`config.mk`:
```
export PLATFORM = ihp-sg13g2
export DESIGN_NAME = alu_arbiter
export DESIGN_NICKNAME = d
export VERILOG_FILES = /design/src/rtl/alu_arbiter.sv
export SDC_FILE = /design/constraint.sdc
export NUM_CORES = 1
export LEC_CHECK = 0
export ABC_AREA = 1
export BUFFER_PORTS_ARGS = -buffer_cell sg13g2_buf_2
export CAP_MARGIN = 10
export CORE_MARGIN = 17
export CORE_UTILIZATION = 33
export DETAILED_ROUTE_END_ITERATION = 6
export PLACE_DENSITY = 0.58
export SLEW_MARGIN = 20
export SYNTH_ARGS = -nofsm -noshare
export SYNTH_HDL_FRONTEND = slang
export SYNTH_SLANG_ARGS = --single-unit
export TNS_END_PERCENT = 30
```
`constraint.sdc`:
```
create_clock -name clk -period 0.9 [get_ports clk]
set_input_delay 0.045 -clock clk [delete_from_list [all_inputs] [get_ports clk]]
set_output_delay 0.045 -clock clk [all_outputs]
set_load 0.005 [all_outputs]
```
`src/rtl/alu_arbiter.sv`:
```
// ---------------------------------------------------------------------------
// alu_arbiter
//   Two-requester arbiter in front of a small 4-bit ALU. One operation is in
//   flight at a time and runs IDLE -> EXEC -> DONE. The winner's operands are
//   captured on the grant edge, so the requester may change them or drop its
//   request afterwards without affecting the operation.
//
// Parameters
//   RR_EN      1: round-robin on ties, 0: requester 0 has fixed priority
//
// Ports
//   clk        clock, rising edge
//   rst_n      asynchronous active-low reset
//   req0/req1  operation request per requester (held until grant)
//   a0,b0,op0  requester 0 operands / op (00 add, 01 sub, 10 and, 11 or)
//   a1,b1,op1  requester 1 operands / op
//   gnt0/gnt1  one-cycle grant pulse (EXEC cycle)
//   done0/1    one-cycle completion pulse (DONE cycle)
//   result     registered ALU result, held until the next completion
//   carry_out  registered carry (add only, else 0)
//   busy       high while not IDLE
// ---------------------------------------------------------------------------
module alu_arbiter #(
  parameter bit RR_EN = 1'b1
) (
  input  logic       clk,
  input  logic       rst_n,
  input  logic       req0,
  input  logic [3:0] a0,
  input  logic [3:0] b0,
  input  logic [1:0] op0,
  input  logic       req1,
  input  logic [3:0] a1,
  input  logic [3:0] b1,
  input  logic [1:0] op1,
  output logic       gnt0,
  output logic       gnt1,
  output logic       done0,
  output logic       done1,
  output logic [3:0] result,
  output logic       carry_out,
  output logic       busy
);

  typedef enum logic [1:0] {
    S_IDLE = 2'b00,
    S_EXEC = 2'b01,
    S_DONE = 2'b10
  } state_t;

  state_t     state_q;
  logic       owner_q;     // 1: requester 1 owns the in-flight operation
  logic       last_q;      // last granted requester (1: requester 1)
  logic [3:0] a_q;
  logic [3:0] b_q;
  logic [1:0] op_q;
  logic [3:0] result_q;
  logic       carry_q;
  logic       gnt0_q;
  logic       gnt1_q;
  logic       done0_q;
  logic       done1_q;
  logic       busy_q;

  logic       winner_d;    // 1: requester 1 wins this edge
  logic [3:0] a_d;
  logic [3:0] b_d;
  logic [1:0] op_d;
  logic [4:0] alu_d;

  // 4-bit ALU; bit 4 of the return value is the carry (add only).
  function automatic logic [4:0] alu_calc(input logic [3:0] a,
                                          input logic [3:0] b,
                                          input logic [1:0] op);
    logic [4:0] r;
    case (op)
      2'b00:   r = {1'b0, a} + {1'b0, b};
      2'b01:   r = {1'b0, a - b};
      2'b10:   r = {1'b0, a & b};
      2'b11:   r = {1'b0, a | b};
      default: r = 5'h00;
    endcase
    return r;
  endfunction

  // Winner selection and operand mux for the grant edge.
  always_comb begin
    winner_d = 1'b0;
    if (req0 && req1) begin
      // Tie: round-robin favours whoever did not win last time.
      if (RR_EN) begin
        winner_d = ~last_q;
      end else begin
        winner_d = 1'b0;
      end
    end else if (req1) begin
      winner_d = 1'b1;
    end else begin
      winner_d = 1'b0;
    end

    if (winner_d) begin
      a_d  = a1;
      b_d  = b1;
      op_d = op1;
    end else begin
      a_d  = a0;
      b_d  = b0;
      op_d = op0;
    end

    alu_d = alu_calc(a_q, b_q, op_q);
  end

  // Arbiter FSM with all outputs registered.
  always_ff @(posedge clk or negedge rst_n) begin
    if (!rst_n) begin
      state_q  <= S_IDLE;
      owner_q  <= 1'b0;
      last_q   <= 1'b1;
      a_q      <= 4'h0;
      b_q      <= 4'h0;
      op_q     <= 2'b00;
      result_q <= 4'h0;
      carry_q  <= 1'b0;
      gnt0_q   <= 1'b0;
      gnt1_q   <= 1'b0;
      done0_q  <= 1'b0;
      done1_q  <= 1'b0;
      busy_q   <= 1'b0;
    end else begin
      case (state_q)
        S_IDLE: begin
          done0_q <= 1'b0;
          done1_q <= 1'b0;
          if (req0 || req1) begin
            state_q <= S_EXEC;
            owner_q <= winner_d;
            last_q  <= winner_d;
            a_q     <= a_d;
            b_q     <= b_d;
            op_q    <= op_d;
            gnt0_q  <= ~winner_d;
            gnt1_q  <= winner_d;
            busy_q  <= 1'b1;
          end else begin
            state_q <= S_IDLE;
            gnt0_q  <= 1'b0;
            gnt1_q  <= 1'b0;
            busy_q  <= 1'b0;
          end
        end
        S_EXEC: begin
          state_q  <= S_DONE;
          result_q <= alu_d[3:0];
          carry_q  <= alu_d[4];
          gnt0_q   <= 1'b0;
          gnt1_q   <= 1'b0;
          done0_q  <= ~owner_q;
          done1_q  <= owner_q;
          busy_q   <= 1'b1;
        end
        S_DONE: begin
          state_q <= S_IDLE;
          done0_q <= 1'b0;
          done1_q <= 1'b0;
          busy_q  <= 1'b0;
        end
        default: begin
          state_q <= S_IDLE;
          gnt0_q  <= 1'b0;
          gnt1_q  <= 1'b0;
          done0_q <= 1'b0;
          done1_q <= 1'b0;
          busy_q  <= 1'b0;
        end
      endcase
    end
  end

  assign gnt0      = gnt0_q;
  assign gnt1      = gnt1_q;
  assign done0     = done0_q;
  assign done1     = done1_q;
  assign result    = result_q;
  assign carry_out = carry_q;
  assign busy      = busy_q;

endmodule

```
`ihp-sg13g2_excerpts/config.mk`:
```
# Excerpt of ihp-sg13g2/config.mk
# A value set with ?= is a default, which the design's own settings replace.
export DONT_USE_CELLS += \
sg13g2_lgcp_1 \
sg13g2_sighold \
sg13g2_slgcp_1 \
sg13g2_dfrbp_2
export IO_PLACER_V ?= Metal2
export IO_PLACER_H ?= Metal3
export CORE_MARGIN ?= 17.5
export PLACE_DENSITY ?= 0.65
export MIN_ROUTING_LAYER    ?= Metal2
export MAX_ROUTING_LAYER    ?= Metal5
```
`ihp-sg13g2_excerpts/tech.lef`:
```
# Excerpt of ihp-sg13g2/lef/sg13g2_tech.lef
LAYER Metal1
  TYPE ROUTING ;
  DIRECTION HORIZONTAL ;
  PITCH 0.42 ;
  WIDTH 0.16 ;
END Metal1
LAYER Metal2
  TYPE ROUTING ;
  DIRECTION VERTICAL ;
  PITCH 0.48 ;
  WIDTH 0.20 ;
END Metal2
LAYER Metal3
  TYPE ROUTING ;
  DIRECTION HORIZONTAL ;
  PITCH 0.42 ;
  WIDTH 0.20 ;
END Metal3
LAYER Metal4
  TYPE ROUTING ;
  DIRECTION VERTICAL ;
  PITCH 0.48 ;
  WIDTH 0.20 ;
END Metal4
LAYER Metal5
  TYPE ROUTING ;
  DIRECTION HORIZONTAL ;
  PITCH 0.42 ;
  WIDTH 0.20 ;
END Metal5
# Excerpt of ihp-sg13g2/lef/sg13g2_stdcell.lef
SITE CoreSite
  CLASS CORE ;
  SIZE 0.48 BY 3.78 ;
END CoreSite
```
`ihp-sg13g2_excerpts/setRC.tcl`:
```
# Excerpt of ihp-sg13g2/setRC.tcl
# Resistance in kohm and capacitance in pF, per um of wire. Final timing uses extracted values instead.
set_layer_rc -layer Metal2 -resistance 2.53519E-03 -capacitance 1.69121E-04
set_layer_rc -layer Metal3 -resistance 1.54329E-03 -capacitance 1.82832E-04
set_layer_rc -layer Metal4 -resistance 6.31424E-04 -capacitance 1.66454E-04
set_layer_rc -layer Metal5 -resistance 6.84051E-04 -capacitance 8.57431E-05
set_wire_rc -signal -resistance 2.07259E-03 -capacitance 1.73072E-04
set_wire_rc -clock -resistance 2.48603E-03 -capacitance 1.44812E-04
```
`ihp-sg13g2_excerpts/cells.lib`:
```
/* Excerpt of the cell library that the flow read, with its values unchanged. Cells: for some kinds
   of gate, the type with the most instances after synthesis of the first run. It also covers part
   of the worst setup path after synthesis of the first run. Delay tables are given for some arcs of
   that path, cut to the rows and columns near its slews and loads. Further tables are examples,
   with their first few index points only. Everything else is left out. */
/* ihp-sg13g2/lib/sg13g2_stdcell_typ_1p20V_25C.lib */
library (sg13g2_stdcell_typ_1p20V_25C) {
  delay_model : table_lookup;
  capacitive_load_unit (1,pf);
  leakage_power_unit : "1pW";
  time_unit : "1ns";
  voltage_unit : "1V";
  nom_temperature : 25;
  nom_voltage : 1.2;
  operating_conditions (sg13g2_stdcell_typ_1p20V_25C) {
    process : 1;
    temperature : 25;
    voltage : 1.2;
  }
  lu_table_template (TIMING_DELAY_7x7ds1) {
    variable_1 : input_net_transition;
    variable_2 : total_output_net_capacitance;
  }
  power_lut_template (passive_POWER_7x1ds1) {
    variable_1 : input_transition_time;
  }
  cell (sg13g2_dfrbpq_1) {
    area : 48.9888;
    cell_leakage_power : 510.516;
    pin (Q) {
      direction : "output";
      function : "IQ";
      timing () {
        related_pin : "CLK";
        timing_sense : non_unate;
        timing_type : rising_edge;
        cell_rise (TIMING_DELAY_7x7ds1) {
          index_1 ("0.0186, 0.0966, 0.174");
          index_2 ("0.001, 0.0234, 0.039");
          values ( \
            "0.156312, 0.221556, 0.264872", \
            "0.193883, 0.259702, 0.303134", \
            "0.219552, 0.28525, 0.328671" \
          );
        }
      }
    }
    pin (CLK) {
      direction : "input";
      capacitance : 0.00276968;
      internal_power () {
        rise_power (passive_POWER_7x1ds1) {
          index_1 ("0.0186, 0.0966, 0.174");
          values ( \
            "0.0110468, 0.0106605, 0.0106869" \
          );
        }
      }
    }
    pin (D) {
      direction : "input";
      capacitance : 0.00141962;
    }
    pin (RESET_B) {
      direction : "input";
      capacitance : 0.00508666;
    }
    ff (IQ,IQN) {
      clear : "RESET_B'";
      clocked_on : "CLK";
      next_state : "D";
    }
  }
  cell (sg13g2_inv_1) {
    area : 5.4432;
    cell_leakage_power : 63.0032;
    pin (Y) {
      direction : "output";
      function : "!(A)";
    }
    pin (A) {
      direction : "input";
      capacitance : 0.00286745;
    }
  }
  cell (sg13g2_nand2_1) {
    area : 7.2576;
    cell_leakage_power : 81.2456;
    pin (Y) {
      direction : "output";
      function : "!(A*B)";
      timing () {
        related_pin : "A";
        timing_sense : negative_unate;
        timing_type : combinational;
        cell_fall (TIMING_DELAY_7x7ds1) {
          index_1 ("0.0186, 0.0966");
          index_2 ("0.001, 0.0234");
          values ( \
            "0.0301493, 0.124142", \
            "0.0529312, 0.165599" \
          );
        }
      }
    }
    pin (A) {
      direction : "input";
      capacitance : 0.00288593;
    }
    pin (B) {
      direction : "input";
      capacitance : 0.00297812;
    }
  }
  cell (sg13g2_nand2_2) {
    area : 10.8864;
    pin (Y) {
      direction : "output";
      function : "!(A*B)";
      timing () {
        related_pin : "A";
        timing_sense : negative_unate;
        timing_type : combinational;
        cell_rise (TIMING_DELAY_7x7ds1) {
          index_1 ("0.0186, 0.0966, 0.174");
          index_2 ("0.001, 0.0468, 0.078");
          values ( \
            "0.0204448, 0.0866931, 0.130066", \
            "0.0389719, 0.129352, 0.17423", \
            "0.0479238, 0.162963, 0.213153" \
          );
        }
        cell_fall (TIMING_DELAY_7x7ds1) {
          index_1 ("0.0966, 0.174, 0.3294");
          index_2 ("0.001, 0.0468");
          values ( \
            "0.0486642, 0.169885", \
            "0.0604594, 0.205843", \
            "0.0763355, 0.262417" \
          );
        }
      }
    }
    pin (A) {
      direction : "input";
      capacitance : 0.00559162;
    }
    pin (B) {
      direction : "input";
      capacitance : 0.00571313;
    }
  }
  cell (sg13g2_nand2b_2) {
    area : 14.5152;
    pin (Y) {
      direction : "output";
      function : "!(!A_N*B)";
      timing () {
        related_pin : "B";
        timing_sense : negative_unate;
        timing_type : combinational;
        cell_fall (TIMING_DELAY_7x7ds1) {
          index_1 ("0.0186, 0.0966");
          index_2 ("0.001, 0.0468, 0.078");
          values ( \
            "0.0274965, 0.129096, 0.195818", \
            "0.0485484, 0.170376, 0.237851" \
          );
        }
      }
    }
    pin (A_N) {
      direction : "input";
      capacitance : 0.00219968;
    }
    pin (B) {
      direction : "input";
      capacitance : 0.00561566;
    }
  }
  cell (sg13g2_nor2_1) {
    area : 7.2576;
    cell_leakage_power : 82.9235;
    pin (Y) {
      direction : "output";
      function : "!(A+B)";
      timing () {
        related_pin : "B";
        timing_sense : negative_unate;
        timing_type : combinational;
        cell_rise (TIMING_DELAY_7x7ds1) {
          index_1 ("0.0186, 0.0966, 0.174");
          index_2 ("0.001, 0.0234");
          values ( \
            "0.0354437, 0.167884", \
            "0.0583183, 0.203188", \
            "0.0706742, 0.236449" \
          );
        }
      }
    }
    pin (A) {
      direction : "input";
      capacitance : 0.00304068;
    }
    pin (B) {
      direction : "input";
      capacitance : 0.00291906;
    }
  }
  cell (sg13g2_o21ai_1) {
    area : 9.072;
    cell_leakage_power : 126.64;
    pin (Y) {
      direction : "output";
      function : "!((A1+A2)*B1)";
    }
    pin (A1) {
      direction : "input";
      capacitance : 0.00337155;
    }
    pin (A2) {
      direction : "input";
      capacitance : 0.0033406;
    }
    pin (B1) {
      direction : "input";
      capacitance : 0.00320963;
    }
  }
  cell (sg13g2_xnor2_1) {
    area : 14.5152;
    pin (Y) {
      direction : "output";
      function : "!(A^B)";
      timing () {
        related_pin : "A";
        timing_sense : non_unate;
        timing_type : combinational;
        cell_rise (TIMING_DELAY_7x7ds1) {
          index_1 ("0.0186, 0.0966, 0.174");
          index_2 ("0.001, 0.0234, 0.039");
          values ( \
            "0.0543961, 0.186415, 0.276347", \
            "0.0819378, 0.218583, 0.308879", \
            "0.0990472, 0.246367, 0.337443" \
          );
        }
      }
    }
    pin (A) {
      direction : "input";
      capacitance : 0.00562179;
    }
    pin (B) {
      direction : "input";
      capacitance : 0.00508831;
    }
  }
}
```
* After elaboration in Yosys (flattened, before gate mapping)
Index checks and enable logic that the tools add are counted.
** Operators by class
- Add/subtract/negate cells :: 2
- Shift-type cells :: 0
- Order comparisons :: 0
- Mux-type cells :: 16
- Divide/modulo/power cells :: 0
- Multipliers :: 0
- Equal/unequal tests :: 5
- Reduce and logical (&&, ||, !) cells :: 5
- Bitwise gates (word level) :: 5
** Operator list (number)
- $pmux 5 s4 :: 1
- $mux 1 :: 8
- $mux 4 :: 2
- $eq 2x2->1 const B :: 3
- $pmux 1 s2 :: 3
- $add 4x4->5 :: 1
- $and 4x4->4 :: 1
- $eq 2x1->1 const B :: 2
- $logic_not 2->1 :: 2
- $or 4x4->4 :: 1
- $pmux 2 s2 :: 1
- $sub 4x4->4 :: 1
- $not 1->1 :: 3
- $mux 2 :: 1
- $reduce_and 2->1 :: 1
- $logic_and 1x1->1 :: 1
- $logic_or 1x1->1 :: 1
** Storage, ports and cells
- Word-level logic and storage cells :: 46
- Latch bits :: 0
- ROM bits :: 0
- Output and inout bits :: 10
- Input bits :: 24
- Flip-flop bits (word level) :: 24
- Memories kept :: 0
- RAM bits :: 0

* Logic depth before layout (Yosys ltp)
Gate-level depths: netlist of the first run.
- Word-level depth :: 5
- Depth in mapped cells :: 10
- Mapped depth without buffers :: 10

* Worst setup path before layout of the first run
Ideal clock, no wire load.
- Kind :: register to register
- Start :: register b_q[1]
- End :: register result_q[3], in the netlist result[3]
- Data required time :: 0.780 ns
- Arrival time :: 0.739 ns
- Clock period less this slack :: 0.859 ns
- Cell stages (with the launch flop) :: 10
- Setup slack :: 0.041 ns
- Library setup time :: 0.120 ns
- Path buffers :: 0
- Path through :: dfrbpq_1 -> xnor2_1 -> nand2_2 -> nand2_2 -> nand2b_2 -> nand3_1 -> nand2_1 -> nor2_1 -> nor2_1 -> nor2b_1
** On the way
- Word-level cells in the longest chain between the ends :: 2
- Elaborated cells on any way between the ends :: 3
- Those cells by class :: 2 x add/sub; 1 x mux
** RTL lines
- start: declaration :: RTL line 55 : logic [3:0] b_q;
- start signal: assignment :: RTL line 122 : b_q <= 4'h0;
- start signal: assignment :: RTL line 141 : b_q <= b_d;
- $sub 4x4->4 / $add 4x4->5 (equally long branches) :: RTL line 78, 77
- $pmux 5 s4 * :: RTL line 76 : case (op)
- end signal: assignment :: RTL line 155 : result_q <= alu_d[3:0];
- end: declaration :: RTL line 57 : logic [3:0] result_q;
Mark *: on every way between the ends. The rest lies on a longest branch, timed or not.
A chain may end at the register's enable or synchronous reset.

* Final worst setup path of the first run
- Start :: register a_q[1]
- End :: register result_q[3], in the netlist result[3]
** On the way
- Word-level cells in the longest chain between the ends :: 2
- Elaborated cells on any way between the ends :: 3
- Those cells by class :: 2 x add/sub; 1 x mux
** RTL lines
- start: declaration :: RTL line 54 : logic [3:0] a_q;
- start signal: assignment :: RTL line 121 : a_q <= 4'h0;
- start signal: assignment :: RTL line 140 : a_q <= a_d;
- $sub 4x4->4 / $add 4x4->5 (equally long branches) :: RTL line 78, 77
- $pmux 5 s4 * :: RTL line 76
Marks and branches as above.

* Cells and area after synthesis of the first run, for the excerpt's cell types
** Instances and area
- nand2_1 :: number 32, total area 232.2 µm²
- dfrbpq_1 :: number 24, total area 1175.7 µm²
- inv_1 :: number 21, total area 114.3 µm²
- nor2_1 :: number 14, total area 101.6 µm²
- o21ai_1 :: number 13, total area 117.9 µm²
- nand2_2 :: number 5, total area 54.4 µm²
- xnor2_1 :: number 2, total area 29.0 µm²
- nand2b_2 :: number 1, total area 14.5 µm²
- other types (15) :: number 44, total area 438.9 µm²
- total :: number 156, total area 2278.7 µm²

* Worst setup path after synthesis of the first run, arc by arc
Ideal clock, no wire load.
** Launch
- Kind :: register to register
- Clock arrival at the launching flip-flop :: 0.0000 ns
** Arcs
- dfrbpq_1 :: arc CLK to Q, edge in and out rise to rise, input transition 0.0000 ns, load 0.0170 pF, cell delay 0.1938 ns
- xnor2_1 :: arc A to Y, edge in and out rise to rise, input transition 0.0784 ns, load 0.0143 pF, cell delay 0.1561 ns
- nand2_2 :: arc A to Y, edge in and out rise to fall, input transition 0.1516 ns, load 0.0106 pF, cell delay 0.0860 ns
- nand2_2 :: arc A to Y, edge in and out fall to rise, input transition 0.0652 ns, load 0.0057 pF, cell delay 0.0398 ns
- nand2b_2 :: arc B to Y, edge in and out rise to fall, input transition 0.0343 ns, load 0.0084 pF, cell delay 0.0489 ns
- nand3_1 :: arc A to Y, edge in and out fall to rise, input transition 0.0414 ns, load 0.0029 pF, cell delay 0.0385 ns
- nand2_1 :: arc A to Y, edge in and out rise to fall, input transition 0.0357 ns, load 0.0028 pF, cell delay 0.0432 ns
- nor2_1 :: arc B to Y, edge in and out fall to rise, input transition 0.0375 ns, load 0.0030 pF, cell delay 0.0532 ns
- nor2_1 :: arc A to Y, edge in and out rise to fall, input transition 0.0472 ns, load 0.0028 pF, cell delay 0.0397 ns
- nor2b_1 :: arc A to Y, edge in and out fall to rise, input transition 0.0256 ns, load 0.0014 pF, cell delay 0.0398 ns
** End of the path
- Arrival time :: 0.7390 ns
- Data required time :: 0.7803 ns
- Setup slack :: 0.0414 ns

==> flow_metrics.env, run 1 <==
export IMPL_outcome="complete, but fails checks"
export IMPL_violations="negative setup slack"
export IMPL_areaGrowthSynthToFinish_pct=27.2
export IMPL_remaining_drc_errors=0
export IMPL_finalSetupViolCount=1
export IMPL_synth_xor_area_share_pct=1.91
export IMPL_drv_cap=0
export IMPL_synthTopCellsByArea="dfrbpq_1, nand2_1, o21ai_1"
export IMPL_antenna_cells=0
export IMPL_cts_root_buffer_cell="buf_4"
export IMPL_clkSinkCount=24
export IMPL_cts_buffers=5
export IMPL_synth_top_area_share_pct=51.6
export IMPL_synth_compound_area_share_pct=10.9
export IMPL_grt_pass1_vias=1230
export IMPL_grt_setup_unrepaired="yes"
export IMPL_rr_worst_depth=9
export IMPL_hold_path_class="in2reg"
export IMPL_r2r_end="result[3]"
export IMPL_clk_pin_slew_ns=0.05
export IMPL_multi_input_area_sq_mm=0.00101
export IMPL_leakagePower_nw=240
export IMPL_cp_arrival_ns=0.98
export IMPL_htreeDepth=2
export IMPL_drv_fanout=0
export IMPL_pin_count=34
export IMPL_fin_ws_ns=-0.00761
export IMPL_rows=21
export IMPL_yosysWarnings=1
export IMPL_grt_max_degree=9
export IMPL_initialDrtViolationCount=51
export IMPL_synth_comb_area_leader="simple AND/OR/NAND/NOR gates"
export IMPL_die_w_um=117
export IMPL_grt_overflow_total=0
export IMPL_reg2reg_slack_ns=-0.008
export IMPL_synth_seq_cells=24
export IMPL_fmax_mhz=1100
export IMPL_wirelength_mm=4.36
export IMPL_avgRoutedWirePerCell_um=20.0
export IMPL_muxShareOfSynthArea_pct=0.796
export IMPL_antenna_found_initial=0
export IMPL_numPortBuffers=33
export IMPL_crit_path_end_kind="register"
export IMPL_worstHoldStart="a1[2]"
export IMPL_power_density_mw_per_mm2=1590
export IMPL_die_h_um=117
export IMPL_num_fill_cells=421
export IMPL_gp_congestion=0.512
export IMPL_cts_hold_buf=0
export IMPL_core_sq_mm=0.00655
export IMPL_yosysTopAreaCell="dfrbpq_1"
export IMPL_fin_crit_ns=0.908
export IMPL_crit_start="a_q[1]"
export IMPL_drive_gt1_share_pct=30.7
export IMPL_vias=1161
export IMPL_timing_max_slew_rel_slack_pct=90.0
export IMPL_path_class="reg2reg"
export IMPL_syn_area_sq_mm=0.00228
export IMPL_syn_nets=180
export IMPL_syn_inst=156
export IMPL_synth_seq_area_share_pct=51.6
export IMPL_reg2reg_from="a_q[1]"
export IMPL_synthSimpleGateAreaFrac_pct=29.1
export IMPL_cts_tree="done"
export IMPL_tightest_slew_ns=0.252
export IMPL_track_usage_pct=4.61
export IMPL_finalClockSkew_ns=0.00709
export IMPL_final_nets=244
export IMPL_peakVddDrop_mv=12.5
export IMPL_place_hpwl_mm=3.52
export IMPL_hold_slack_ns=0.0320
export IMPL_worstPathRequired_ns=0.98
export IMPL_clkLatencyLatePin_ns=0.19
export IMPL_crit_fanout=4
export IMPL_dieArea_sq_mm=0.0137
export IMPL_first_pass_iters=4
export IMPL_antenna_left=0
export IMPL_finalHoldViolations=0
export IMPL_grt_pass1_wl_mm=7.13
export IMPL_synth_cell_types=23
export IMPL_fin_crit_sh_pct=101
export IMPL_avgViaCountPerCell=5.33
export IMPL_setup_tns_ns=-0.00761
export IMPL_syn_area_per_cell_sq_um=14.6
export IMPL_crit_end="result[3]"
export IMPL_regArea_sq_mm=0.00118
export IMPL_slew_viol_final=0
export IMPL_critPathLaunchType="register"
export IMPL_start_util_pct=34.8
export IMPL_max_clock_path_buffers=2
export IMPL_taps=0
[logic make-up after synthesis]
logic type / count (synthesis)
DFF: 24
and+or+nand+nor: 79
muxes: 1
AOI/OAI and AO/OA: 26
xor gates and xnor gates: 3
buffers and inverters: 23
[through the flow]
step / cells / instance area [sq um] / total power, W / setup slack, ns / util, %
final: 218 / 2900 / 0.00461 / -0.00761 / 44.2
after global routing: 218 / 2900 / 0.00499 / -0.110 / 44.2
after CTS: 210 / 2780 / 0.00447 / -0.00266 / 42.4
after detailed placement: 203 / 2690 / 0.00402 / -0.0204 / 41.1
after global placement: 203 / 2690 / 0.00397 / 0.0123 / 41.1
after floorplan: 156 / 2280 / 0.00344 / 0.0414 / -
[layout by cell type, fill, tap and decap left out, drive strengths merged, types with 3 or more instances in the layout]
cell type	instances
nand3	11
nand2b	6
nand2	37
inv	21
buf	64
a21oi	9
o21ai	13
a22oi	4
dfrbpq	24
nor2	17
nor2b	3
[cell usage after synthesis, drive strengths merged]
cell / instances
nand2: 37
dfrbpq: 24
inv: 21
nor2: 17
o21ai: 13
nand3: 11
a21oi: 9
nand2b: 6
a22oi: 4
nor2b: 3
buf: 2
nor3: 2
xnor2: 2
and3: 1
mux2: 1
nand3b: 1
nand4: 1
xor2: 1
[worst min path at each step]
stage	endpoint	slack, ns	cells past startpoint
global route	op_q[0]	0.03	3
finish	a_q[2]	0.03	3
global placement	a_q[3]	0.23	3
CTS	op_q[0]	0.02	3
floorplan	a_q[0]	0.14	0
detailed placement	op_q[0]	0.22	3
[layer usage]
| layer | vias to the layer above | GRT usage (%) | wire length (um) |
|---|---|---|---|
| Metal5 | - | 0 | 0 |
| Metal4 | 0 | 0 | 42 |
| Metal3 | 8 | 8.34 | 2110 |
| Metal2 | 505 | 10.3 | 2210 |
| Metal1 | 648 | - | - |
[power breakdown]
part	internal, W	switching (W)
clock network	0.000205	0.000214
registers	0.00214	0.000191
logic	0.000870	0.000983
[area by class of cell]
class | instances | area share (%)
flip-flops and latches | 24 | 40.9
inverters | 21 | 3.94
repair buffers | 59 | 18.0
clock buffers | 5 | 2.50
multi-input cells | 109 | 34.7
[sequential cells by signal, indices dropped and copies added (netlist names), 2 cells and up]
name,cells
a_q,4
op_q,2
result,4
b_q,4
state_q,2
[critical path, cell delays in order (launching register included)]
cell      delay, ns
dfrbpq_2       0.20
xnor2_1        0.14
nand2_2        0.10
nand2_2        0.04
nand2b_2       0.06
nand3_1        0.05
nand2_1        0.06
nor2_1         0.07
nor2_1         0.04
nor2b_1        0.04
[repair_timing]
action                                  CTS  global route
pin swaps                                 2            13
hold endpoints to repair                  0             0
setup buffers                             2             8
endpoints found under the setup margin    2            18
resized for setup                         1            15
No activity file was read; power rests on OpenSTA's default activity.
==> inputs of run 2 (changes only) <==
--- a/config.mk
+++ b/config.mk
@@ -11,7 +11,6 @@
 export CORE_MARGIN = 17
 export CORE_UTILIZATION = 33
 export DETAILED_ROUTE_END_ITERATION = 6
-export PLACE_DENSITY = 0.58
 export SLEW_MARGIN = 20
 export SYNTH_ARGS = -nofsm -noshare
 export SYNTH_HDL_FRONTEND = slang
==> run 2 against run 1 <==
  * The run now ends clean
  * Non-clock buffer count decreased by 3
  * Register-to-register slack improved by 0.03 ns
  * Clock skew shrank 0.0040 ns
  * Die area unchanged
  * Sequential share of layout area increased by 0.66 points
  * Hold slack worse by 0.0023 ns
  * Critical path depth unchanged
  * Clock-buffer cell count did not move
  * Design area fell by 1.4%
  * Critical endpoint unchanged
  * Largest cell class unchanged
  * Largest power group unchanged
==> flow_metrics.env, run 2 (synthesized netlist as in run 1, its figures left out) <==
export IMPL_grt_max_degree=9
export IMPL_final_nets=241
export IMPL_num_fill_cells=424
export IMPL_cp_slowest_stage_delay_ns=0.21
export IMPL_timing_max_slew_rel_slack_pct=90.9
export IMPL_numPortBuffers=33
export IMPL_finalClockSkew_ns=0.00312
export IMPL_track_usage_pct=4.33
export IMPL_die_h_um=117
export IMPL_netSwitchingFraction_pct=29.8
export IMPL_max_clock_path_buffers=2
export IMPL_route_metal4_wl_um=43
export IMPL_crit_fanout=4
export IMPL_hold_path_class="in2reg"
export IMPL_start_util_pct=34.8
export IMPL_die_w_um=117
export IMPL_r2r_end="result[3]"
export IMPL_power_density_mw_per_mm2=1590
export IMPL_place_ws_ns=-0.00927
export IMPL_reg2reg_slack_ns=0.02
export IMPL_dieArea_sq_mm=0.0137
export IMPL_crit_path_end_kind="register"
export IMPL_vias=1090
export IMPL_outcome="finished, final reports clean"
export IMPL_wirelength_mm=4.17
export IMPL_clkLatencyLatePin_ns=0.19
export IMPL_clk_pin_slew_ns=0.04
export IMPL_finalSetupViolCount=0
export IMPL_gp_congestion=0.503
export IMPL_placed_area_sq_mm=0.00268
export IMPL_initialDrtViolationCount=63
export IMPL_route_metal3_wl_mm=1.98
export IMPL_drive_gt1_share_pct=28.4
export IMPL_wl_metal2_mm=2.14
export IMPL_cp_arrival_ns=0.96
export IMPL_tightest_slew_ns=0.229
export IMPL_whs_path_depth=3
export IMPL_htreeDepth=2
export IMPL_final_common_cell="buf_2"
export IMPL_clkSinkCount=24
export IMPL_cts_root_buffer_cell="buf_4"
export IMPL_grt_pass1_wl_mm=6.55
export IMPL_p_int_w=0.00318
export IMPL_drv_fanout=0
export IMPL_areaGrowthSynthToFinish_pct=25.4
export IMPL_pin_count=34
export IMPL_cp_slowest_cell="dfrbpq_2"
export IMPL_dr_max_layer_used="Metal4"
export IMPL_min_to="op_q[0]"
export IMPL_peakVddDrop_mv=16.8
export IMPL_rr_worst_depth=9
export IMPL_fin_crit_sh_pct=98.1
export IMPL_crit_buf_inv=0
export IMPL_reg2reg_from="a_q[0]"
export IMPL_combPwrFrac_pct=39.2
export IMPL_regArea_sq_mm=0.00119
export IMPL_remaining_drc_errors=0
export IMPL_finalInstanceArea_sq_mm=0.00286
export IMPL_avgRoutedWirePerCell_um=19.4
export IMPL_first_pass_iters=4
export IMPL_timing_critical_path_max_delay_family="simple AND/OR/NAND/NOR gates"
export IMPL_cts_tree="done"
export IMPL_multi_input_area_sq_um=991
export IMPL_crit_start="a_q[0]"
export IMPL_worstHoldStart="op1[0]"
export IMPL_cts_buffers=5
export IMPL_antenna_found_initial=0
export IMPL_grt_setup_unrepaired="yes"
export IMPL_worstPathRequired_ns=0.98
export IMPL_p_switching_w=0.00135
export IMPL_finalHoldViolations=0
export IMPL_leakagePower_nw=241
export IMPL_antenna_cells=0
export IMPL_grt_overflow_total=0
export IMPL_path_class="reg2reg"
export IMPL_taps=0
export IMPL_core_sq_mm=0.00655
export IMPL_grt_pass1_vias=1180
export IMPL_drv_cap=0
export IMPL_critPathLaunchType="register"
export IMPL_avgViaCountPerCell=5.07
export IMPL_mostFrequentLayoutCells="buf_2, nand2_1, inv_1, buf_1, dfrbpq_1"
export IMPL_rows=21
export IMPL_p_seq_share_pct=51.6
export IMPL_cts_hold_buf=0
export IMPL_cpMostUsedCell="nand2_1"
export IMPL_slew_viol_final=0
export IMPL_fin_ws_ns=0.0175
export IMPL_crit_path_cell_trace="nand2_2 > o21ai_1 > nand2_2 > nand2_1 > nand2_1 > nand3_1 > nand2_1 > nor2_1 > nor2b_1"
export IMPL_fmax_mhz=1130
export IMPL_power_share_clock_pct=9.3
export IMPL_fin_crit_ns=0.882
export IMPL_place_hpwl_mm=3.36
export IMPL_antenna_left=0
[run 2: layer usage]
| layer | vias to the layer above | global-route usage [%] |
|---|---|---|
| Metal2 | 445 | 9.73 |
| Metal1 | 637 | - |
| Metal4 | 0 | 0 |
| Metal5 | - | 0 |
| Metal3 | 8 | 7.80 |
[run 2: worst register-to-register path, stage delays in order (launching register included)]
cell and delay, ns:
dfrbpq_2 0.21, nand2_2 0.06, o21ai_1 0.13, nand2_2 0.10
nand2_1 0.05, nand2_1 0.05, nand3_1 0.04, nand2_1 0.05
nor2_1 0.06, nor2b_1 0.03
[run 2: worst max-delay path by stage]
stage                 to  cells after the start  slack (ns)
5_1_grt        result[3]                     10       -0.07
3_3_place_gp   result[3]                      8        0.01
6_report       result[3]                      9        0.02
2_1_floorplan  result[3]                      9        0.04
4_1_cts        result[3]                      8      0.0001
3_5_place_dp   result[3]                      9      -0.009
[run 2: area by class of cell]
cell class	instances	share of cell area [%]
multi-input cells	109	34.7
repair buffers	56	17.2
flip-flops and latches	24	41.5
inverters	21	4.06
clock buffers	5	2.54
[run 2: power by group through the flow]
stage | sequential [W] | clock (W) | combinational (W)
after detailed placement | 0.00234 | 0 | 0.00163
final | 0.00234 | 0.000420 | 0.00178
after CTS | 0.00232 | 0.000440 | 0.00169
after global routing | 0.00238 | 0.000476 | 0.00202
after global placement | 0.00232 | 0 | 0.00163
after floorplan | 0.00232 | 0 | 0.00112
[run 2: metrics by stage]
| step | utilization, % | TNS (ns) | hold WS (ns) | power (W) | std cells |
|---|---|---|---|---|---|
| 4_1_cts | 42.4 | 0 | 0.0210 | 0.00445 | 211 |
| 6_report | 43.6 | 0 | 0.0298 | 0.00453 | 215 |
| 3_5_place_dp | 40.9 | -0.00927 | 0.225 | 0.00397 | 203 |
| 2_1_floorplan | - | 0 | 0.142 | 0.00344 | 156 |
| 3_3_place_gp | 40.9 | 0 | 0.223 | 0.00395 | 203 |
| 5_1_grt | 43.6 | -0.164 | 0.0247 | 0.00488 | 215 |
[run 2: timing repair]
action | in CTS | in global routing
setup endpoints to repair | 1 | 16
gates resized for setup | 2 | 10
setup buffers | 3 | 4
cloned | 0 | 0
pin swaps | 3 | 4
==> inputs of run 3 (changes only) <==
--- a/config.mk
+++ b/config.mk
@@ -9,8 +9,10 @@
 export BUFFER_PORTS_ARGS = -buffer_cell sg13g2_buf_2
 export CAP_MARGIN = 10
 export CORE_MARGIN = 17
-export CORE_UTILIZATION = 33
+export CORE_UTILIZATION = 48
 export DETAILED_ROUTE_END_ITERATION = 6
+export PLACE_DENSITY = 0.77
+export SETUP_SLACK_MARGIN = 0.4
 export SLEW_MARGIN = 20
 export SYNTH_ARGS = -nofsm -noshare
 export SYNTH_HDL_FRONTEND = slang
==> run 3 against run 2 <==
  * Hold slack got worse by 0.021 ns
  * Register-to-register slack got worse by 0.04 ns
  * Critical path depth unchanged
  * Design area increased by 6.1%
  * The flow now finishes with violations (negative setup slack)
  * Core utilization grew 26 points
  * Fmax fell by 4.1%
  * Sequential share of layout area is 2.3 points lower
  * Wire length rose by 9.7%
  * Non-clock buffer count up 6
  * Critical endpoint unchanged
==> flow_metrics.env, run 3 (synthesized netlist as in run 1, its figures left out) <==
export IMPL_final_nets=247
export IMPL_vias=1225
export IMPL_max_clock_path_buffers=2
export IMPL_drv_fanout=0
export IMPL_wirelength_mm=4.57
export IMPL_finalInstanceArea_sq_mm=0.00303
export IMPL_grt_overflow_total=0
export IMPL_tightest_slew_ns=0.303
export IMPL_antenna_cells=0
export IMPL_hold_slack_ns=0.00853
export IMPL_rows=17
export IMPL_avgRoutedWirePerCell_um=20.4
export IMPL_path_class="reg2reg"
export IMPL_critPathLaunchType="register"
export IMPL_finalSetupViolCount=3
export IMPL_leakagePower_nw=102
export IMPL_place_hpwl_mm=3.49
export IMPL_dieArea_sq_mm=0.0106
export IMPL_track_usage_pct=6.42
export IMPL_clkSinkCount=24
export IMPL_clk_pin_slew_ns=0.07
export IMPL_cts_buffers=5
export IMPL_fin_crit_ns=0.921
export IMPL_pin_count=34
export IMPL_finalClockSkew_ns=0.00598
export IMPL_taps=0
export IMPL_power_share_clock_pct=7.8
export IMPL_cts_root_buffer_cell="buf_2"
export IMPL_crit_fanout=4
export IMPL_rr_worst_depth=9
export IMPL_mostFrequentLayoutCells="buf_2, buf_1, nand2_1, inv_1, dfrbpq_1"
export IMPL_outcome="complete, but fails checks"
export IMPL_die_w_um=103
export IMPL_drv_cap=0
export IMPL_first_pass_iters=4
export IMPL_drive_gt1_share_pct=38.4
export IMPL_grt_setup_unrepaired="yes"
export IMPL_antenna_found_initial=0
export IMPL_numPortBuffers=33
export IMPL_remaining_drc_errors=0
export IMPL_cts_tree="done"
export IMPL_htreeDepth=2
export IMPL_hold_path_class="in2reg"
export IMPL_grt_pass1_vias=1219
export IMPL_grt_max_degree=9
export IMPL_placed_area_sq_mm=0.00271
export IMPL_r2r_end="result[3]"
export IMPL_start_util_pct=52.0
export IMPL_avgViaCountPerCell=5.47
export IMPL_setup_tns_ns=-0.0423
export IMPL_die_h_um=103
export IMPL_finalHoldViolations=0
export IMPL_peakVddDrop_mv=13.9
export IMPL_place_ws_ns=-0.00479
export IMPL_initialDrtViolationCount=74
export IMPL_areaGrowthSynthToFinish_pct=33.0
export IMPL_crit_start="a_q[1]"
export IMPL_antenna_left=0
export IMPL_netSwitchingFraction_pct=31.9
export IMPL_violations="negative setup slack"
export IMPL_core_sq_mm=0.00438
export IMPL_p_switching_w=0.00150
export IMPL_p_seq_share_pct=50.3
export IMPL_reg2reg_from="a_q[1]"
export IMPL_power_density_mw_per_mm2=1550
export IMPL_clkLatencyLatePin_ns=0.20
export IMPL_fin_ws_ns=-0.0205
export IMPL_gp_congestion=0.524
export IMPL_fmax_mhz=1090
export IMPL_crit_path_end_kind="register"
export IMPL_cp_arrival_ns=1.01
export IMPL_fin_crit_sh_pct=102
export IMPL_final_common_cell="buf_2"
export IMPL_timing_max_slew_rel_slack_pct=87.9
export IMPL_crit_end="result[3]"
export IMPL_grt_pass1_wl_mm=7.40
export IMPL_combPwrFrac_pct=41.9
export IMPL_p_int_w=0.00320
export IMPL_slew_viol_final=0
export IMPL_worstPathRequired_ns=0.99
export IMPL_reg2reg_slack_ns=-0.02
==> run 3: cell type report <==
class	instances	area (sq um)
fillers	225	1350
clock buffers	8	67.1
multi-input cells	109	1060
inverters	21	127
flip-flops and latches	24	1190
repair buffers	62	588
==> run 3: repair_timing <==
item,in CTS,in global routing
hold endpoints to repair,0,5
pin swaps,11,17
endpoints found under the setup margin,33,33
hold buffers,0,4
setup buffers,7,1
gates resized for setup,18,11
==> run 3: worst min path at each step <==
stage | from | end | slack, ns | depth (start not counted)
3_3_place_gp | b1[3] | b_q[3] | 0.22 | 3
5_1_grt | op1[1] | op_q[1] | -0.005 | 3
6_report | op1[1] | op_q[1] | 0.009 | 3
3_5_place_dp | op1[1] | op_q[1] | 0.23 | 3
2_1_floorplan | rst_n | a_q[2] | 0.14 | 0
4_1_cts | op1[1] | op_q[1] | 0.006 | 3
==> run 3: critical path, stage by stage (launching register included) <==
cell and delay (ns):
dfrbpq_2 0.22, xnor2_1 0.14, nand2_2 0.10, nand2_2 0.04
nand2b_2 0.06, nand3_1 0.04, nand2_1 0.06, nor2_2 0.06
nor2_2 0.04, nor2b_1 0.05
==> run 3: power by group through the flow <==
stage / clock network (W) / logic [W] / registers [W]
floorplan: 0 / 0.00117 / 0.00234
global placement: 0 / 0.00163 / 0.00236
detailed placement: 0 / 0.00168 / 0.00239
CTS: 0.000373 / 0.00188 / 0.00237
global route: 0.000419 / 0.00222 / 0.00241
finish: 0.000367 / 0.00197 / 0.00236
==> run 3: routing by layer <==
metal | GRT usage (%) | up-vias | wire length [um]
Metal5 | 0 | - | 0
Metal4 | 0 | 0 | 152
Metal3 | 9.17 | 29 | 1860
Metal2 | 17.6 | 541 | 2560
Metal1 | - | 655 | -
==> run 3: per-stage QoR <==
stage	cells	power, W	util [%]
2_1_floorplan	156	0.00351	-
3_3_place_gp	204	0.00399	62.0
3_5_place_dp	204	0.00407	62.0
4_1_cts	219	0.00462	66.7
5_1_grt	224	0.00504	69.2
6_report	224	0.00470	69.2
